==> src/rtl/shift_pkg.sv <==
// Shared types and constants for the ID/EX shift issue register.
// Optional feature macro: SHIFT_SRA_EN (arithmetic right shifts SRA/SRAV).
package shift_pkg;

  // Widths of the stored entry; the top-level parameters must match these.
  localparam int DATA_W_P  = 32;
  localparam int SHAMT_W_P = 5;
  localparam int REG_AW_P  = 5;

  // R-type opcode and the shift function codes.
  localparam logic [5:0] OPC_RTYPE  = 6'b000000;
  localparam logic [5:0] FUNCT_SLL  = 6'b000000;
  localparam logic [5:0] FUNCT_SRL  = 6'b000010;
  localparam logic [5:0] FUNCT_SRA  = 6'b000011;
  localparam logic [5:0] FUNCT_SLLV = 6'b000100;
  localparam logic [5:0] FUNCT_SRLV = 6'b000110;
  localparam logic [5:0] FUNCT_SRAV = 6'b000111;

  // Occupancy of the main/skid buffer pair.
  typedef enum logic [1:0] {
    EMPTY = 2'd0,
    BUSY  = 2'd1,
    FULL  = 2'd2
  } state_t;

  // One decoded instruction as seen by the EX-stage shifter.
  typedef struct packed {
    logic [DATA_W_P-1:0]  datain;
    logic [SHAMT_W_P-1:0] shftamt;
    logic                 len;
    logic                 ren;
    logic                 arith;
    logic                 is_shift;
    logic [REG_AW_P-1:0]  dest;
    logic                 we;
  } shift_entry_t;

endpackage

==> src/rtl/shift_decode.sv <==
// Combinational decode of an ID-stage instruction into a shifter entry.
// Optional feature macro: SHIFT_SRA_EN adds SRA/SRAV decode.
module shift_decode
  import shift_pkg::*;
(
  input  logic [31:0]         i_instr,
  input  logic [DATA_W_P-1:0] i_rs_data,
  input  logic [DATA_W_P-1:0] i_rt_data,
  output shift_entry_t        o_entry
);

  logic [5:0] w_opc;
  logic [5:0] w_funct;
  logic       w_unused_bits;

  assign w_opc   = i_instr[31:26];
  assign w_funct = i_instr[5:0];
  // rs/rt register fields and upper rs bits play no part in shift decode.
  assign w_unused_bits = ^{i_instr[25:16], i_rs_data[DATA_W_P-1:SHAMT_W_P]};

  // Decode opcode/funct into shift controls; non-shifts pass through as no-ops.
  always_comb begin
    // NOTE: every field gets a default first so no path leaves one unassigned (no latch).
    o_entry        = '0;
    o_entry.datain = i_rt_data;
    o_entry.dest   = i_instr[15:11];
    if (w_opc == OPC_RTYPE) begin
      case (w_funct)
        FUNCT_SLL: begin
          o_entry.is_shift = 1'b1;
          o_entry.len      = 1'b1;
          o_entry.shftamt  = i_instr[10:6];
        end
        FUNCT_SRL: begin
          o_entry.is_shift = 1'b1;
          o_entry.ren      = 1'b1;
          o_entry.shftamt  = i_instr[10:6];
        end
        FUNCT_SLLV: begin
          o_entry.is_shift = 1'b1;
          o_entry.len      = 1'b1;
          o_entry.shftamt  = i_rs_data[SHAMT_W_P-1:0];
        end
        FUNCT_SRLV: begin
          o_entry.is_shift = 1'b1;
          o_entry.ren      = 1'b1;
          o_entry.shftamt  = i_rs_data[SHAMT_W_P-1:0];
        end
`ifdef SHIFT_SRA_EN
        FUNCT_SRA: begin
          o_entry.is_shift = 1'b1;
          o_entry.ren      = 1'b1;
          o_entry.arith    = 1'b1;
          o_entry.shftamt  = i_instr[10:6];
        end
        FUNCT_SRAV: begin
          o_entry.is_shift = 1'b1;
          o_entry.ren      = 1'b1;
          o_entry.arith    = 1'b1;
          o_entry.shftamt  = i_rs_data[SHAMT_W_P-1:0];
        end
`endif
        default: ;
      endcase
    end
    // Writes to r0 are suppressed, so the all-zero NOP never writes.
    o_entry.we = o_entry.is_shift && (o_entry.dest != '0);
  end

endmodule

==> src/rtl/shift_issue_reg.sv <==
// ID/EX stage register for the shift datapath: decodes shift instructions
// and holds them in a main + skid buffer so EX stalls stay registered.
// Optional feature macro: SHIFT_SRA_EN adds the ex_shift_arith output.
module shift_issue_reg
  import shift_pkg::*;
#(
  parameter int DATA_W  = 32,
  parameter int SHAMT_W = 5,
  parameter int REG_AW  = 5
) (
  input  logic               clk,
  input  logic               rst_n,
  input  logic               flush,
  input  logic               id_valid,
  output logic               id_ready,
  input  logic [31:0]        id_instr,
  input  logic [DATA_W-1:0]  id_rs_data,
  input  logic [DATA_W-1:0]  id_rt_data,
  input  logic               ex_ready,
  output logic               ex_valid,
  output logic [DATA_W-1:0]  ex_datain,
  output logic [SHAMT_W-1:0] ex_shftamt,
  output logic               ex_shift_len,
  output logic               ex_shift_ren,
  output logic               ex_is_shift,
  output logic [REG_AW-1:0]  ex_dest,
  output logic               ex_we
`ifdef SHIFT_SRA_EN
  ,
  output logic               ex_shift_arith
`endif
);

  state_t       r_state;
  state_t       w_next_state;
  shift_entry_t r_main;
  shift_entry_t r_skid;
  shift_entry_t w_dec;
  logic         r_id_ready;
  logic         w_accept;
  logic         w_retire;
  logic         w_valid;
  logic         w_load_main;
  logic         w_load_skid;
  logic         w_main_from_skid;

  shift_decode u_decode (
    .i_instr   (id_instr),
    .i_rs_data (id_rs_data),
    .i_rt_data (id_rt_data),
    .o_entry   (w_dec)
  );

  assign w_valid  = (r_state != EMPTY);
  assign w_accept = id_valid && r_id_ready;
  assign w_retire = w_valid && ex_ready;

  // Next-state and buffer load selection; flush overrides every transfer.
  always_comb begin
    w_next_state     = r_state;
    w_load_main      = 1'b0;
    w_load_skid      = 1'b0;
    w_main_from_skid = 1'b0;
    if (flush) begin
      w_next_state = EMPTY;
    end else begin
      case (r_state)
        EMPTY: begin
          if (w_accept) begin
            w_next_state = BUSY;
            w_load_main  = 1'b1;
          end
        end
        BUSY: begin
          case ({w_accept, w_retire})
            2'b11: w_load_main = 1'b1;
            2'b10: begin
              w_next_state = FULL;
              w_load_skid  = 1'b1;
            end
            2'b01:   w_next_state = EMPTY;
            default: ;
          endcase
        end
        FULL: begin
          if (w_retire) begin
            w_next_state     = BUSY;
            w_main_from_skid = 1'b1;
          end
        end
        default: w_next_state = EMPTY;
      endcase
    end
  end

  // State register; id_ready is registered from the next state so EX stalls
  // never reach ID combinationally.
  always_ff @(posedge clk or negedge rst_n) begin
    if (!rst_n) begin
      r_state    <= EMPTY;
      r_id_ready <= 1'b1;
    end else begin
      // NOTE: non-blocking assignments so every flop samples pre-edge values.
      r_state    <= w_next_state;
      r_id_ready <= (w_next_state != FULL);
    end
  end

  // Entry storage: main feeds EX, skid catches one extra entry during a stall.
  always_ff @(posedge clk or negedge rst_n) begin
    if (!rst_n) begin
      // NOTE: payload is reset only for deterministic X-free outputs; validity lives in r_state.
      r_main <= '0;
      r_skid <= '0;
    end else begin
      if (w_main_from_skid) begin
        r_main <= r_skid;
      end else if (w_load_main) begin
        r_main <= w_dec;
      end
      if (w_load_skid) begin
        r_skid <= w_dec;
      end
    end
  end

  // All EX outputs read zero whenever no entry is present.
  assign id_ready     = r_id_ready;
  assign ex_valid     = w_valid;
  assign ex_datain    = w_valid ? r_main.datain  : '0;
  assign ex_shftamt   = w_valid ? r_main.shftamt : '0;
  assign ex_shift_len = w_valid && r_main.len;
  assign ex_shift_ren = w_valid && r_main.ren;
  assign ex_is_shift  = w_valid && r_main.is_shift;
  assign ex_dest      = w_valid ? r_main.dest    : '0;
  assign ex_we        = w_valid && r_main.we;

`ifdef SHIFT_SRA_EN
  assign ex_shift_arith = w_valid && r_main.arith;
`else
  logic w_unused_arith;
  assign w_unused_arith = r_main.arith;
`endif

endmodule

==> config.mk <==
export PLATFORM = ihp-sg13g2
export DESIGN_NAME = shift_issue_reg
export DESIGN_NICKNAME = d
export VERILOG_FILES = /design/src/rtl/shift_pkg.sv /design/src/rtl/shift_decode.sv /design/src/rtl/shift_issue_reg.sv
export SDC_FILE = /design/constraint.sdc
export NUM_CORES = 1
export LEC_CHECK = 0
export BUFFER_PORTS_ARGS = -buffer_cell sg13g2_buf_2
export CAP_MARGIN = 20
export CORE_MARGIN = 22
export CORE_UTILIZATION = 30
export CTS_BUF_LIST = sg13g2_buf_4
export CTS_CLUSTER_SIZE = 5
export DETAILED_ROUTE_END_ITERATION = 16
export GPL_TIMING_DRIVEN = 0
export PLACE_DENSITY = 0.62
export SYNTH_ARGS = -nofsm -noshare
export SYNTH_HDL_FRONTEND = slang
export SYNTH_SLANG_ARGS = --single-unit
==> constraint.sdc <==
create_clock -name clk -period 2.25 [get_ports clk]
set_input_delay 0.3375 -clock clk [delete_from_list [all_inputs] [get_ports clk]]
set_output_delay 0.3375 -clock clk [all_outputs]
set_load 0.1 [all_outputs]
After elaboration in Yosys (flattened, before gate mapping). Cells that the tools add are included.

Multiplexer cells: 26. Eq/ne operators: 9. Reductions and logical operators: 18.

Operator list (count): 47-bit two-way mux (2); 32-bit two-way mux (1); 1-bit two-way mux (13); 6-bit by 3-bit == test with 1-bit output (second input constant) (2); 6-bit logical NOT (2); 5-bit two-way mux (2); 5-bit one-hot mux with 2 select lines (1); 2-bit OR reduction (4); 1-bit logical AND (7); 7-bit two-way mux (1); 2-bit == test (second input constant) (3); 6-bit by 2-bit == test with 1-bit output (second input constant) (1); 2-bit two-way mux (3); 2-bit one-hot mux with 3 select lines (1); 5-bit nonzero test (1); 2-bit by 1-bit == test with 1-bit output (second input constant) (2); 2-bit one-hot mux with 2 select lines (1); 2-bit nonzero test (2); 4-bit OR reduction (1); 2-bit logical NOT (1); 2-bit != test (second input constant) (1); 1-bit one-hot mux with 2 select lines (1).

Register bits: 95. Logic and storage cells: 69. Bits of input ports: 101. Output and inout bits: 48.

Logic depth before layout (Yosys ltp). Gate-level depths: netlist of the first run.

Word-level depth: 8. Depth in mapped cells: 9. Mapped depth without buffers: 5.

Modules after synthesis. Synthesis of the first run repeated with hierarchy kept, for this count alone.

Cell total of the unflattened synthesis: 383. Area, all modules: 8681.9 µm².

Modules (own cells, without submodules): shift_issue_reg (times used 1, area an instance 8121.3 µm², cells an instance 316, seq. area each 4653.9 µm²); shift_decode (times used 1, area an instance 560.6 µm², cells an instance 67, seq. area each 0.0 µm²).

Worst setup path after synthesis of the first run. No wires, ideal clock.

Path type: reg-to-output. Start: register r_state[1]. End: output port ex_datain[30]. Stages on the path, launching flop included: 5. Slack: 700 ps. Data required time: 1913 ps. Arrival: 1212 ps. Path buffers: 2. Cell sequence: dfrbpq_1 or2_1 buf_2 buf_1 and2_1.

Longest elaborated chain between the ends: 2.

RTL lines: start, declared (line shift_issue_reg.sv:34) `state_t r_state;`; start signal, assigned (line shift_issue_reg.sv:104) `r_state <= w_next_state;`; 2-bit nonzero test (line shift_issue_reg.sv:54) `assign w_valid = (r_state != EMPTY);`; via ex_valid (line shift_issue_reg.sv:20) `output logic ex_valid,`; 32-bit two-way mux (line shift_issue_reg.sv:130) `assign ex_datain = w_valid ? r_main.datain : '0;`; end, declared (line shift_issue_reg.sv:21) `output logic [DATA_W-1:0] ex_datain,`.

The timed path passes the listed nets, and every way through them passes these cells.

Worst setup path in the final report of the first run.
Start: register r_state[1]. End: output port ex_datain[27].

Longest elaborated chain between the ends: 2.

RTL lines (line): 2-bit nonzero test (shift_issue_reg.sv:54); 32-bit two-way mux (shift_issue_reg.sv:130).

Every way passes these cells.

==> qor.csv, run 1 <==
metric,value,unit
area_growth,18.7,%
crit-reg2reg-capture,r_main[9]$_DFFE_PN0P_,
crit_path_max_incr_delay,0.24,ns
cap_violations,0,
synth-simple-area-share,0.159,
path_max_fanout,8,
synth_seq_area_share,0.545,
synth_xor_area_frac,0,
drive_above_1_share,0.262,
dr.pass1.iters,4,
synth_comb_area_leader,simple AND/OR/NAND/NOR gates,
hpwl,16.0,mm
violations,max-fanout violations,
cts_root_buf,buf_4,
arrival,1.66,ns
rsz0062_at_grt,no,
fin_crit_sh,0.889,
final_cells,619,
ir_drop,3.83,mV
crit_slowest_cell,dfrbpq_1,
layout_common_cells,"buf_2, dfrbpq_1, and2_1",
synth_compound_area_frac,0.120,
synth_top_area_frac,0.545,
dr.first_iter.drc_count,114,
use_metal4,0.000197,
r2r_slack,0.38,ns
hold_viol_final,0,
run_status,finished with violations,
synth.area.mux_share,0.0915,
vias,3620,
ys_top_cells_by_area,"dfrbpq_1, mux2_1, and2_1",
postCtsSetupRepairBufs,0,
cp.required,1.91,ns
syn_nets,545,
wire_per_inst,31.5,um
grt_first_pass_wirelength,29.3,mm
hp-start,flush,
slew_headroom,0.799,
die_w,213,um
hold_end,r_state[0]$_DFF_PN0_,
tightest_slew,0.504,ns
post-place-ws,0.248,ns
clkSinkCount,95,
crit_chain,or2_1 > buf_2 > buf_1 > buf_2 > buf_1 > buf_1 > and2_1 > buf_2,
gr-max-usage-layer,Metal2,
antenna_cells,0,
drc,0,
initial_core_util,0.305,
fin_tns_setup,0,ns
syn_avg_cell_area,19.2,sq um
htree_levels,4,
synth_warnings,1,
worstRegToRegCells,10,
yosysTopAreaCell,dfrbpq_1,
leakagePower,1170,nW
io_buffer_count,110,
n_tap_cell,0,
top_level_ports,149,
layout_commonest_cell,buf_2,
path_class,reg -> out,
die_height,213,um
clk_latency,0.30,ns
clock_path_buffers,2,
antenna_left,0,
grt_max_degree,17,
worst_slack,0.249,ns
max_freq,500,MHz
core_area,28000,sq um
period_needed,2.00,ns
synth_cell_types,25,
grt.metal3_usage,0.0973,
final_nets,721,
wl,19.5,mm
grt_pass1_vias,3997,
drv_slew,0,
setup_viol,0,
fin_skew,0.00603,ns
rows,44,
overflow,0,
clk_pin_slew,0.05,ns
holdPathStages,2,
power_density,415,nW/um^2
finalWeightedCongestion,0.554,
syn_inst,444,
antenna_found_initial,0,
cts_buffers,17,
syn-cell-area,8540,sq um
post-route-util,0.362,
tritoncts,done,
die_area,45300,sq um
drv_fanout,1,
crit_path_start_kind,register,
timing.rr.start,r_state[1]$_DFF_PN0_,
grt_usage,0.0589,
ys_seq_elements,95,
drt-vias-per-instance,5.85,
placedCellCount,601,
crit_path_end_kind,primary output,
p_total,4.21,mW
hold_path.class,in -> reg,
metal2_usage,0.143,
==> cell usage after synthesis <==
cell type,instances
nand2_2,2
mux2_2,1
a21o_1,8
nand2b_1,2
nand3_1,1
o21ai_1,51
buf_8,6
nand2b_2,1
a221oi_1,8
nor2_1,3
nand2_1,52
nor4_2,1
and2_1,83
or4_1,4
inv_1,12
dfrbpq_1,95
buf_2,5
a21oi_1,38
buf_16,6
nand3b_1,2
nor2_2,2
buf_1,7
or2_1,2
mux2_1,42
buf_4,10
==> logic make-up after synthesis <==
logic type / after synthesis
AOI/OAI and AO/OA: 105
buffers and inverters: 46
DFF: 95
muxes: 43
and+or+nand+nor: 155
==> critical path, delay by kind of cell (launching register included) <==
kind	cells	cell delay, ns
DFF	1	0.24
and+or+nand+nor	2	0.23
buffers and inverters	6	0.90
==> where the power goes <==
group | total [mW] | internal [mW] | switching, mW
combinational | 0.747 | 0.299 | 0.447
sequential | 2.81 | 2.71 | 0.103
clock | 0.652 | 0.277 | 0.374
==> worst max-delay path by stage <==
| stage | slack, ns | from | to |
|---|---|---|---|
| 2_1_floorplan | 0.70 | r_state[1]$_DFF_PN0_ | ex_datain[30] |
| 3_3_place_gp | 0.46 | rst_n | r_main[33]$_DFFE_PN0P_ |
| 3_5_place_dp | 0.25 | ex_ready | r_main[9]$_DFFE_PN0P_ |
| 4_1_cts | 0.07 | r_state[1]$_DFF_PN0_ | ex_datain[29] |
| 5_1_grt | 0.01 | r_state[1]$_DFF_PN0_ | ex_datain[24] |
| 6_report | 0.25 | r_state[1]$_DFF_PN0_ | ex_datain[27] |
==> routing by layer <==
metal	wire [um]	up-vias
Metal1	-	1917
Metal2	10400	1675
Metal3	8960	28
Metal4	138	0
Metal5	0	-
==> stage by stage <==
stage / area (sq um) / hold slack [ns]
final: 10100 / 0.172
after global routing: 10100 / 0.138
after CTS: 10100 / 0.153
after detailed placement: 9880 / 0.276
after global placement: 9540 / 0.271
after floorplan: 8540 / 0.261
==> sequential cells by signal (all words and copies together) (netlist names) <==
signal    count
id_ready      1
r_skid       46
r_state       2
r_main       46
==> what timing repair did <==
item / 4_1_cts / 5_1_grt
hold buffers: 0 / 0
setup endpoints to repair: 0 / 8
resized for setup: 0 / 2
==> layout make-up <==
| cell class | instances | area, sq um |
|---|---|---|
| buffer | 34 | 655 |
| sequential | 95 | 4650 |
| clock inverter | 1 | 5.44 |
| fill | 1816 | 17900 |
| multi-input combinational | 303 | 3170 |
| clock buffer | 17 | 247 |
| timing repair buffer | 157 | 1350 |
| inverter | 12 | 65.3 |
Note: power is estimated with default switching activity, not from simulation.
==> run 2, diff against run 1 <==
ABC_AREA = 1   (was unset)
==> run 2 against run 1 <==
Against the previous run: the flow still finishes with violations (max-fanout violations); sequential share of layout area decreased by 0.97 points; routed wire length up 5.8%; sequential power increased by 8.5%; area after synthesis rose by 2.3%; final cell count increased by 27%; first-iteration DRC count rose by 15%; largest power group unchanged; hold slack improved by 0.042 ns; count of clock-buffer cells in the layout stayed put; worst setup slack better by 0.048 ns; highest routed layer unchanged; combinational power is 41% higher; critical endpoint is now ex_datain[30]; critical path type unchanged; core utilization increased by 0.37 points.
==> qor.csv, run 2 <==
metric,value,unit,change
run_status,finished with violations,,
violations,max-fanout violations,,
clk_latency,0.30,ns,about the same
synth_xor_area_frac,0,,unchanged
cts_buffers,17,,unchanged
period_needed,1.95,ns,-0.0478 ns
die_area,46100,sq um,+1.9%
ys_top_cells_by_count,"nand2_1, nor2_1, dfrbpq_1",,
power_density,457,nW/um^2,+10%
grt_usage,0.0608,,+0.00195
leakagePower,1160,nW,-1.5%
dr.first_iter.drc_count,131,,+15%
drv_fanout,1,,unchanged
wl_metal2,10.9,mm,+4.4%
final_cells,786,,+27%
top_level_ports,149,,unchanged
reg_top3,"r_main: 46 flops, r_skid: 46 flops, r_state: 2 flops",,
antenna_left,0,,unchanged
core_area,28300,sq um,+1.1%
ctsHoldBuffers,0,,unchanged
clock_path_buffers,2,,unchanged
synth_compound_area_frac,0.132,,+0.0122
grt_pass1_vias,4518,,+13%
clk_pin_slew,0.05,ns,about the same
fin_tns_setup,0,ns,unchanged
hold_path.class,in -> reg,,
synth_warnings,1,,unchanged
path_max_fanout,8,,unchanged
drc,0,,unchanged
clkSinkCount,95,,unchanged
synth_seq_area_share,0.532,,-0.0124
cp.required,1.91,ns,about the same
wire_per_inst,26.2,um,-17%
fill_cells,1924,,+5.9%
ir_drop,4.95,mV,+29%
synth-simple-area-share,0.232,,+0.0727
synth_cell_types,21,,-16%
dr.pass1.iters,4,,unchanged
ys_top_cells_by_area,"dfrbpq_1, nand2_1, nor2_1",,
finalWeightedCongestion,0.529,,-4.6%
io_buffer_count,109,,-0.91%
initial_core_util,0.308,,+0.00361
hpwl,17.0,mm,+6.4%
post_cts_resized,0,,unchanged
wl,20.6,mm,+5.8%
synth_comb_area_leader,simple AND/OR/NAND/NOR gates,,
hold_viol_final,0,,unchanged
syn_nets,708,,+30%
route.metal4.wl,158,um,+14%
drive_above_1_share,0.209,,-0.0531
grt_max_degree,17,,unchanged
tightest_slew,0.349,ns,-0.155 ns
postCtsSetupRepairBufs,0,,unchanged
slew_headroom,0.861,,+0.0620
path_class,reg -> out,,
die_w,215,um,+0.92%
synth.area.mux_share,0.00208,,-0.0895
area_growth,18.5,%,
arrival,1.62,ns,-0.04 ns
drv_slew,0,,unchanged
drt-vias-per-instance,5.32,,-9.0%
yosysTopAreaCell,dfrbpq_1,,
n_tap_cell,0,,unchanged
final_nets,888,,+23%
tritoncts,done,,
antenna_found_initial,0,,unchanged
syn_inst,607,,+37%
antenna_cells,0,,unchanged
metal3_length,9.60,mm,+7.2%
overflow,0,,unchanged
rows,44,,unchanged
die_height,215,um,+0.92%
crit_path_start_kind,register,,
max_freq,512,MHz,+2.4%
synth_top_area_frac,0.532,,-0.0124
layout_commonest_cell,buf_2,,
post-route-util,0.366,,+0.00367
fin_crit_sh,0.868,,-0.0212
vias,4182,,+16%
syn_avg_cell_area,14.4,sq um,-25%
cap_violations,0,,unchanged
fin_skew,0.00433,ns,-0.00171 ns
syn-cell-area,8740,sq um,+2.3%
cts_root_buf,buf_4,,
p_total,4.74,mW,+12%
layout_common_cells,"buf_2, nand2_1, nor2_1",,
htree_levels,4,,unchanged
synthFlopType,dfrbpq_1,,
placedCellCount,768,,+28%
rsz0062_at_grt,no,,
grt_first_pass_wirelength,30.9,mm,+5.4%
ys_seq_elements,95,,unchanged
setup_viol,0,,unchanged
synthMostInstantiatedCell,nand2_1,,
crit_path_end_kind,primary output,,
==> run 2: cell count changes after synthesis, moves of 27 or more <==
cell / before / now
nor2_1: 3 / 103
and2_1: 83 / 0
mux2_1: 42 / 1
nand2_1: 52 / 119
inv_1: 12 / 82
o21ai_1: 51 / 78
==> run 2: where the power goes <==
| part | internal (mW) | switching (mW) |
|---|---|---|
| sequential | 2.95 | 0.0931 |
| clock | 0.277 | 0.360 |
| combinational | 0.310 | 0.743 |
| total | 3.54 | 1.20 |
==> run 2: critical path: stages (launching register included) <==
cell and delay, ns:
dfrbpq_1 0.21, nor2_2 0.10, buf_1 0.15, buf_1 0.22, buf_1 0.17, buf_1 0.20, nor2_1 0.08, buf_2 0.20
==> run 2: cell families (layout without fill, tap and decap cells) <==
kind of cell | after synthesis | after routing
AO/OA/AOI/OAI | 127 | 127
multiplexers | 1 | 1
buffers and inverters | 121 | 300
flip-flops | 95 | 95
AND/OR/NAND/NOR | 263 | 263
==> run 2: path summary, 6_finish.rpt <==
kind                       cells past startpoint  slack [ns]              startpoint                      to
hold reg to reg                                2        0.29  r_skid[42]$_DFFE_PN0P_  r_skid[42]$_DFFE_PN0P_
max in group asynchronous                      5        1.03                   rst_n  r_skid[14]$_DFFE_PN0P_
setup / recovery                               7        0.30    r_state[0]$_DFF_PN0_           ex_datain[30]
min in group asynchronous                      2        0.38                   rst_n  r_skid[38]$_DFFE_PN0P_
setup reg to reg                              13        0.43    r_state[1]$_DFF_PN0_  r_main[28]$_DFFE_PN0P_
hold / removal                                 3        0.21          id_rt_data[20]  r_skid[35]$_DFFE_PN0P_
==> run 2: layout make-up <==
type / count / area [sq um] / area share
inverters: 84 / 461 / 0.0445
flip-flops and latches: 95 / 4650 / 0.449
plain buffers: 37 / 425 / 0.0410
clock inverters: 1 / 5.44 / 0.000525
repair buffers: 161 / 1370 / 0.132
clock buffers: 17 / 247 / 0.0238
multi-input cells: 391 / 3200 / 0.309
==> run 2: per-layer routing <==
layer,part of all wire,up-vias,global-route usage
Metal1,-,2326,-
Metal2,0.53,1825,0.145
Metal3,0.47,31,0.103
Metal4,0.0077,0,0.000489
Metal5,0,-,0
==> run 2: through the flow <==
| step | area [sq um] | hold WS, ns | setup slack, ns |
|---|---|---|---|
| 2_1_floorplan | 8740 | 0.266 | 0.753 |
| 3_3_place_gp | 9730 | 0.278 | 0.421 |
| 3_5_place_dp | 10100 | 0.283 | 0.329 |
| 4_1_cts | 10400 | 0.193 | 0.200 |
| 5_1_grt | 10400 | 0.170 | 0.0692 |
| 6_report | 10400 | 0.215 | 0.296 |
==> run 3, diff against run 2 <==
CORE_UTILIZATION = 40   (was 30)
PLACE_DENSITY = 0.75   (was 0.62)
==> run 3 against run 2 <==
Against the previous run: power rose by 0.10%; combinational power about the same; clock skew increased by 0.0025 ns; the run still ends with max-fanout violations unresolved; core utilization is 12 points higher; maximum frequency grew 5.3%; die area fell by 20%; register-to-register slack better by 0.07 ns; final cell count grew 0.13%; global-route usage rose by 1.1 points; non-clock buffer count increased by 1.
==> qor.csv, run 3 (synthesis results as in run 2) <==
metric,value,unit,change
placed_area,10100,sq um,about the same
grt_max_degree,17,,unchanged
io_buffer_count,109,,unchanged
setup_viol,0,,unchanged
path_class,reg -> out,,
postCtsSetupRepairBufs,0,,unchanged
clk_pin_slew,0.05,ns,about the same
fin_skew,0.00687,ns,+0.00254 ns
violations,max-fanout violations,,
dr.first_iter.drc_count,153,,+17%
power_density,457,nW/um^2,about the same
grt_usage,0.0719,,+0.0110
period_needed,1.86,ns,-0.0981 ns
clk_latency,0.29,ns,about the same
leakagePower,723,nW,-37%
max_freq,539,MHz,+5.3%
crit_path_end_kind,primary output,,
drv_slew,0,,unchanged
wire_per_inst,24.8,um,-5.5%
hold_viol_final,0,,unchanged
layout_commonest_cell,buf_2,,
cts_buffers,17,,unchanged
fin_tns_setup,0,ns,unchanged
wl,19.5,mm,-5.4%
timing.hold.ws,0.225,ns,+0.0105 ns
finalWeightedCongestion,0.557,,+5.4%
fin_crit_sh,0.825,,-0.0436
grt_first_pass_wirelength,29.5,mm,-4.2%
tritoncts,done,,
cts_root_buf,buf_4,,
fill_cells,1275,,-34%
die_height,192,um,-11%
reg_top3,"r_main: 46 flops, r_skid: 46 flops, r_state: 2 flops",,
core_area,21200,sq um,-25%
path_max_fanout,8,,unchanged
antenna_cells,0,,unchanged
overflow,0,,unchanged
dr.pass1.iters,4,,unchanged
rsz0062_at_grt,no,,
final_nets,889,,+0.11%
ir_drop,5.18,mV,+4.6%
ctsHoldBuffers,0,,unchanged
antenna_found_initial,0,,unchanged
hpwl,15.8,mm,-7.1%
drc,0,,unchanged
antenna_left,0,,unchanged
layout_common_cells,"buf_2, nand2_1, nor2_1",,
tightest_slew,0.418,ns,+0.0689 ns
die_w,192,um,-11%
die_area,36800,sq um,-20%
clkSinkCount,95,,unchanged
grt_pass1_vias,4501,,-0.38%
drv_fanout,1,,unchanged
clock_path_buffers,2,,unchanged
area_growth,18.6,%,about the same
rows,38,,-14%
top_level_ports,149,,unchanged
run_status,finished with violations,,
cp.required,1.91,ns,about the same
crit_path_start_kind,register,,
initial_core_util,0.413,,+0.105
drt-vias-per-instance,5.34,,+0.35%
slew_headroom,0.833,,-0.0275
hold_path.class,in -> reg,,
htree_levels,4,,unchanged
design_area,10400,sq um,about the same
cap_violations,0,,unchanged
drive_above_1_share,0.208,,-0.000265
arrival,1.52,ns,-0.10 ns
post_cts_resized,0,,unchanged
vias,4202,,+0.48%
n_tap_cell,0,,unchanged
==> run 3: changes by cell type in the layout (fill, tap and decap cells not counted) <==
cell / change
buf_1: +1
==> run 3: layer usage <==
metal,global-route usage,wire length (um),vias to the layer above
Metal4,0,86,2
Metal5,0,3,-
Metal2,0.166,9910,1839
Metal3,0.126,9520,33
Metal1,-,-,2328
==> run 3: report_power, final <==
group	internal (mW)	switching (mW)
clock network	0.277	0.364
logic	0.310	0.741
registers	2.95	0.0966
total	3.54	1.20
==> run 3: path summary, 6_finish.rpt <==
path / to / slack [ns] / start / cells past startpoint
max: ex_dest[1] / 0.39 / r_state[0]$_DFF_PN0_ / 7
min: r_skid[17]$_DFFE_PN0P_ / 0.23 / id_rt_data[2] / 3
max reg2reg: r_main[40]$_DFFE_PN0P_ / 0.50 / r_state[1]$_DFF_PN0_ / 13
min reg2reg: r_skid[33]$_DFFE_PN0P_ / 0.30 / r_skid[33]$_DFFE_PN0P_ / 2
max in group asynchronous: r_skid[32]$_DFFE_PN0P_ / 1.10 / rst_n / 5
min in group asynchronous: r_state[1]$_DFF_PN0_ / 0.38 / rst_n / 2
==> run 3: area by class of cell <==
class                           count  area [sq um]  share of cell area
Sequential cell                    95          4650               0.449
Multi-Input combinational cell    391          3200               0.309
Timing Repair Buffer              162          1370               0.132
Inverter                           84           461              0.0445
Buffer                             37           425              0.0410
Clock buffer                       17           247              0.0238
Clock inverter                      1          5.44            0.000525
==> run 3: metrics by stage <==
| step | worst slack (ns) | power (mW) | util | instances |
|---|---|---|---|---|
| 6_report | 0.395 | 4.74 | 0.490 | 787 |
| 4_1_cts | 0.343 | 4.77 | 0.490 | 787 |
| 3_5_place_dp | 0.366 | 4.14 | 0.478 | 769 |
| 2_1_floorplan | 0.753 | 3.83 | - | 607 |
| 3_3_place_gp | 0.471 | 4.08 | 0.460 | 716 |
| 5_1_grt | 0.223 | 4.95 | 0.490 | 787 |
==> run 3: critical path: stages, from the launching register on <==
cell	delay, ns
dfrbpq_1	0.20
nor2_2	0.09
buf_1	0.12
buf_1	0.19
buf_1	0.15
buf_1	0.19
nor2_1	0.08
buf_2	0.20
